`src/rtl/cpu_core_p.sv`:
```
// cpu_core_p: parametrised single-cycle CPU core with ALU ops, branches,
// an instruction-valid stall input and a retired-instruction counter.
`default_nettype none

module cpu_core_p #(
  parameter int DATA_WIDTH = 8,
  parameter int REG_COUNT  = 8
) (
  input  logic        CLK,
  input  logic        RESET,
  input  logic [31:0] INSTRUCTION,
  input  logic        INSTR_VALID,
  output logic [31:0] PC,
  output logic        RETIRED,
  output logic [31:0] INSTR_COUNT
);

  localparam int IDX_W = (REG_COUNT > 1) ? $clog2(REG_COUNT) : 1;

  localparam logic [7:0] c_OP_LOADI = 8'h00;
  localparam logic [7:0] c_OP_MOV   = 8'h01;
  localparam logic [7:0] c_OP_ADD   = 8'h02;
  localparam logic [7:0] c_OP_SUB   = 8'h03;
  localparam logic [7:0] c_OP_AND   = 8'h04;
  localparam logic [7:0] c_OP_OR    = 8'h05;
  localparam logic [7:0] c_OP_J     = 8'h06;
  localparam logic [7:0] c_OP_BEQ   = 8'h07;
  localparam logic [7:0] c_OP_BNE   = 8'h08;

  logic [DATA_WIDTH-1:0] r_regs [REG_COUNT];
  logic [31:0]           r_pc;
  logic [31:0]           r_count;
  logic                  r_retired;

  logic [7:0]            w_op;
  logic [IDX_W-1:0]      w_dst;
  logic [IDX_W-1:0]      w_src1;
  logic [IDX_W-1:0]      w_src2;
  logic [DATA_WIDTH-1:0] w_imm;
  logic [31:0]           w_offset;
  logic [DATA_WIDTH-1:0] w_a;
  logic [DATA_WIDTH-1:0] w_b;
  logic [DATA_WIDTH-1:0] w_diff;
  logic                  w_zero;
  logic [DATA_WIDTH-1:0] w_result;
  logic                  w_we;
  logic                  w_take;
  logic [31:0]           w_pc_seq;
  logic [31:0]           w_next_pc;
  logic                  w_commit;
  logic                  w_unused;

  assign w_op     = INSTRUCTION[31:24];
  assign w_dst    = INSTRUCTION[16 +: IDX_W];
  assign w_src1   = INSTRUCTION[8 +: IDX_W];
  assign w_src2   = INSTRUCTION[0 +: IDX_W];
  assign w_imm    = DATA_WIDTH'($signed(INSTRUCTION[7:0]));
  assign w_offset = {{22{INSTRUCTION[23]}}, INSTRUCTION[23:16], 2'b00};
  // Upper index bits are deliberately ignored; fold them here so nothing dangles.
  assign w_unused = ^INSTRUCTION;

  assign w_a    = r_regs[w_src1];
  assign w_b    = r_regs[w_src2];
  assign w_diff = w_a + (~w_b + 1'b1);
  assign w_zero = (w_diff == '0);

  always_comb begin
    w_we     = 1'b0;
    w_result = '0;
    w_take   = 1'b0;
    case (w_op)
      c_OP_LOADI: begin w_we = 1'b1; w_result = w_imm;     end
      c_OP_MOV:   begin w_we = 1'b1; w_result = w_b;       end
      c_OP_ADD:   begin w_we = 1'b1; w_result = w_a + w_b; end
      c_OP_SUB:   begin w_we = 1'b1; w_result = w_diff;    end
      c_OP_AND:   begin w_we = 1'b1; w_result = w_a & w_b; end
      c_OP_OR:    begin w_we = 1'b1; w_result = w_a | w_b; end
      c_OP_J:     w_take = 1'b1;
      c_OP_BEQ:   w_take = w_zero;
      c_OP_BNE:   w_take = ~w_zero;
      default:    ;
    endcase
  end

  assign w_pc_seq  = r_pc + 32'd4;
  assign w_next_pc = w_take ? (w_pc_seq + w_offset) : w_pc_seq;
  assign w_commit  = RESET && INSTR_VALID;

  always_ff @(posedge CLK) begin
    if (!RESET) begin
      for (int i = 0; i < REG_COUNT; i++) begin
        r_regs[i] <= '0;
      end
    end else if (w_commit && w_we) begin
      r_regs[w_dst] <= w_result;
    end
  end

  always_ff @(posedge CLK) begin
    if (!RESET) begin
      r_pc      <= 32'd0;
      r_count   <= 32'd0;
      r_retired <= 1'b0;
    end else if (INSTR_VALID) begin
      r_pc      <= w_next_pc;
      r_count   <= r_count + 32'd1;
      r_retired <= 1'b1;
    end else begin
      r_retired <= 1'b0;
    end
  end

  assign PC          = r_pc;
  assign RETIRED     = r_retired;
  assign INSTR_COUNT = r_count;

endmodule

`default_nettype wire

```
`config.mk`:
```
export PLATFORM = ihp-sg13g2
export DESIGN_NAME = cpu_core_p
export DESIGN_NICKNAME = d
export VERILOG_FILES = /design/src/rtl/cpu_core_p.sv
export SDC_FILE = /design/constraint.sdc
export NUM_CORES = 1
export LEC_CHECK = 0
export ABC_AREA = 1
export BUFFER_PORTS_ARGS = -buffer_cell sg13g2_buf_2
export CAP_MARGIN = 20
export CORE_ASPECT_RATIO = 0.5
export CORE_MARGIN = 20
export CORE_UTILIZATION = 35
export CTS_CLUSTER_SIZE = 4
export DETAILED_ROUTE_END_ITERATION = 10
export PLACE_DENSITY = 0.48
export SLEW_MARGIN = 0
export SYNTH_ARGS = -nofsm -noshare
export SYNTH_HDL_FRONTEND = slang
export SYNTH_SLANG_ARGS = --single-unit
export TNS_END_PERCENT = 1
```
`constraint.sdc`:
```
create_clock -name CLK -period 6 [get_ports CLK]
set_input_delay 0.3 -clock CLK [delete_from_list [all_inputs] [get_ports CLK]]
set_output_delay 0.3 -clock CLK [all_outputs]
set_load 0.005 [all_outputs]
```
==> impl.org <==
** Timing
- The worst path needs ~3700 ps of the cycle, external delays included.
- Count of endpoints failing setup in the final report :: 0
- The max-fanout violation count was 1.
- Setup repair after global routing left no endpoint under its margin.
- Clk_skew :: 10.52 ps
- Based on the critical path, the design can be clocked at up to 0.2667 GHz.
- Post-Route Setup TNS :: 0 ps
- Slew Viols, Final :: 0
- Hold slack :: ~230 ps
- Final Hold Vio Count :: 0
- After layout, the worst path uses 62.48% of the clock period.
- For the pin with the worst max-slew slack, the measured transition is 815.6 ps.
- Max-slew headroom at the worst pin :: 67.47%

** CTS
- Count of cells resized by post-cts repair :: 0
- The clock net in this run drives a total of between 100 and 150 sinks.
- In this run, post-CTS hold repair placed 0 buffers.
- Root buf cell :: sg13g2_buf_16
- CTS tree :: built
- In this run the number of H-tree levels came out at 5.
- The number of clock buffers added by TritonCTS is 49.
- At the later pin of the worst-skew pair, clock insertion delay measures approximately 290 ps.
- After clock tree synthesis, the clock-pin slew on the worst setup and hold paths is 20 ps.
- Post-CTS Repair Setup Buffers :: 0
- Counting along the longest clock path gives a buffer depth of 3.

** Run status
- Failing checks :: fanout limit
- The flow ran to the end, but the final reports show violations.

** Worst setup path
- Number of buffer and inverter instances along the worst setup path :: 9
- CP Launch Type :: input pin
- Cell seen most often among critical-path stages :: sg13g2_buf_1
- In this design, the stage delay of the slowest critical-path cell is ~230 ps.
- Data on the critical path is required at its endpoint by just over 6000 ps.
- Worst R2R Setup Slack :: 2380 ps
- Nature of the critical path endpoint :: register
- Reg2reg end :: PC[31]
- Worst Path Max Fanout :: 8
- Worst reg2reg path depth :: 36
- Critical path class :: input pin to register
- Worst endpoint data arrival time :: 3910 ps
- Slowest stage cell, crit path :: sg13g2_nand2_1
- The startpoint identified for the worst register-to-register timing path is PC[2].
- Grouping stages by cell kind, the critical path spends the most delay in buffers and inverters.

** Logic synthesis
- A synthesized cell averages about 13 sq um.
- The mapped netlist covers around 16,000 sq um.
- Synthesized netlist cell count :: 1,285
- The synthesized design contains ~130 register bits.
- Counting distinct cell types in the post-synthesis netlist gives 33.
- Yosys warning count :: 1
- Seq/Total Area, Yosys :: about two fifths

** Worst hold path
- For hold timing, the worst endpoint is INSTR_COUNT[31].
- In this run the worst hold path is classified as input pin to register.
- In this run the most critical hold path is launched from RESET.
- Counting instances, the worst hold path has a depth of 3.

** Placed design
- Input and output buffers added on the ports amount to approximately 90.
- At the end of routability-driven placement, the weighted congestion stood at 0.5018.
- Detailed placement ended at an HPWL of between 20,000 and 30,000 microns.

** Detailed routing
- After detailed routing, the total wire length is roughly 36,000 microns.
- For this block, the initial DRC count from the detailed router was 371.
- Count of TritonRoute iterations in the first routing pass :: 5
- Once detail routing completed, the nets flagged for antenna violations numbered 0.
- Post-DR vias/cell :: ~5.5
- Number of vias in the routed layout :: 8,490
- For this run, design rule violations remaining after detail routing come to 0.
- Dividing the detail-routed wire length by the instance count gives about 23 microns.

** Final layout
- Most frequent standard cell in the layout excluding fill and tap cells :: sg13g2_nand2_1
- Leading cell types in the layout, fill and taps excluded :: sg13g2_nand2_1 (216), sg13g2_inv_1 (170), sg13g2_o21ai_1 (157)
- The number of antenna diodes in the final layout is 0.
- Compared with the post-synthesis result, the final layout area differs by 24.62%.
- Proportion of layout cells with a drive suffix above 1 :: 11.52%
- In the final design database the tool counted 1,590 nets.

** Job
- Maxcap violations :: 0

** Global routing
- Number of antenna violations at the first check in global routing :: 0
- Total routing usage reported by global routing :: 7.249%
- Pin count of the biggest net entering global routing :: 17
- Number of global-route vias before repair :: ~8,700
- The total overflow left after global routing is 0.
- The first global-routing pass estimated ~56,000 microns of wire.

** Floorplan
- Die extent in x :: 343.0 microns
- Placeable core area :: 44,580 sq um
- The floorplan step defined a die boundary enclosing about 66,000 sq um.
- During tapcell insertion the tool placed 0 well taps.
- Top Ports :: 100
- Number of placement rows :: 39
- Starting density of the core :: 36.05%
- In this run the vertical extent of the chip is 191.5 microns.

** Power and ir drop
- Power per cell area :: ~140 nW/um^2
- Reported leakage power :: about 1.6 uW
- Maximum resistive drop on vdd :: between 3 and 4 mV
## kinds of logic (layout without fill, tap and decap cells)
kind of cell / Yosys count / in the layout / synth area share, %
AOI/OAI and AO/OA: 325 / 325 / 18.92
xor gates and xnor gates: 81 / 81 / 7.316
buffers and inverters: 242 / 384 / 9.191
DFF: 127 / 127 / 38.72
other: 2 / 129 / 0.09033
and+or+nand+nor: 508 / 508 / 25.77
## cell type report
class	instances	area [sq um]
Clock buffer	49	2223
Clock inverter	1	5.443
Fill cell	2822	24550
Inverter	173	948.9
Multi-Input combinational cell	914	8357
Sequential cell	127	6222
Tie cell	129	936.2
Timing Repair Buffer	161	1335
## Yosys cell counts, drive strengths merged
master,instances,share of area [%]
a21o,11,0.87
a21oi,142,8.1
a221oi,4,0.36
a22oi,11,0.74
and2,7,0.43
and3,1,0.079
buf,69,3.3
dfrbpq,127,39
inv,173,5.9
nand2,225,10
nand2b,19,1.1
nand3,65,3.7
nand3b,3,0.24
nand4,7,0.47
nor2,117,5.5
nor2b,16,1.1
nor3,46,2.7
nor4,2,0.14
o21ai,157,8.9
tiehi,1,0.045
tielo,1,0.045
xnor2,52,4.7
xor2,29,2.6
## where the power goes
group | total, uW | internal (uW) | switching (uW)
sequential | 1160 | 1150 | 2.56
clock | 1580 | 1180 | 393
combinational | 156 | 52.2 | 104
## layer usage
layer | vias to the layer above | global-route usage, % | wire length (microns)
Metal1 | 4660 | - | -
Metal2 | 3711 | 17.18 | 18770
Metal3 | 119 | 12.32 | 16040
Metal4 | 0 | 0 | 714
Metal5 | - | 0 | 0
## registers in the layout (all words and copies together) (netlist names)
| signal | flops |
|---|---|
| INSTR_COUNT | 32 |
| PC | 30 |
| RETIRED | 1 |
| r_regs | 64 |
## worst reg2reg max path, delay by kind of cell, from the launching register on
kind            cells  stage delay (ps)
flops               1              250
xor+xnor            3              510
buf+inv             4              160
compound gates      3              230
simple gates       26             2340
## stage by stage
step	power, uW	utilization (%)	instances	setup WS (ps)	instance area (sq um)
after floorplan	1277	-	1412	2838	16990
after global placement	1315	39.93	1504	1973	17800
after detailed placement	1318	39.93	1504	1955	17800
after CTS	2908	44.92	1554	2250	20030
after global routing	2975	44.92	1554	1882	20030
final	2887	44.92	1554	2251	20030
## worst max-delay path by stage
stage                          from      to  slack, ps  depth (start not counted)
detailed placement  INSTRUCTION[10]  PC[24]       1960                         28
CTS                 INSTRUCTION[10]  PC[18]       2250                         28
global route        INSTRUCTION[10]  PC[27]       1880                         28
global placement    INSTRUCTION[10]  PC[18]       1970                         29
finish              INSTRUCTION[10]  PC[18]       2250                         29
floorplan                     PC[2]  PC[31]       2840                         37
(Power assumes the default switching activity.)
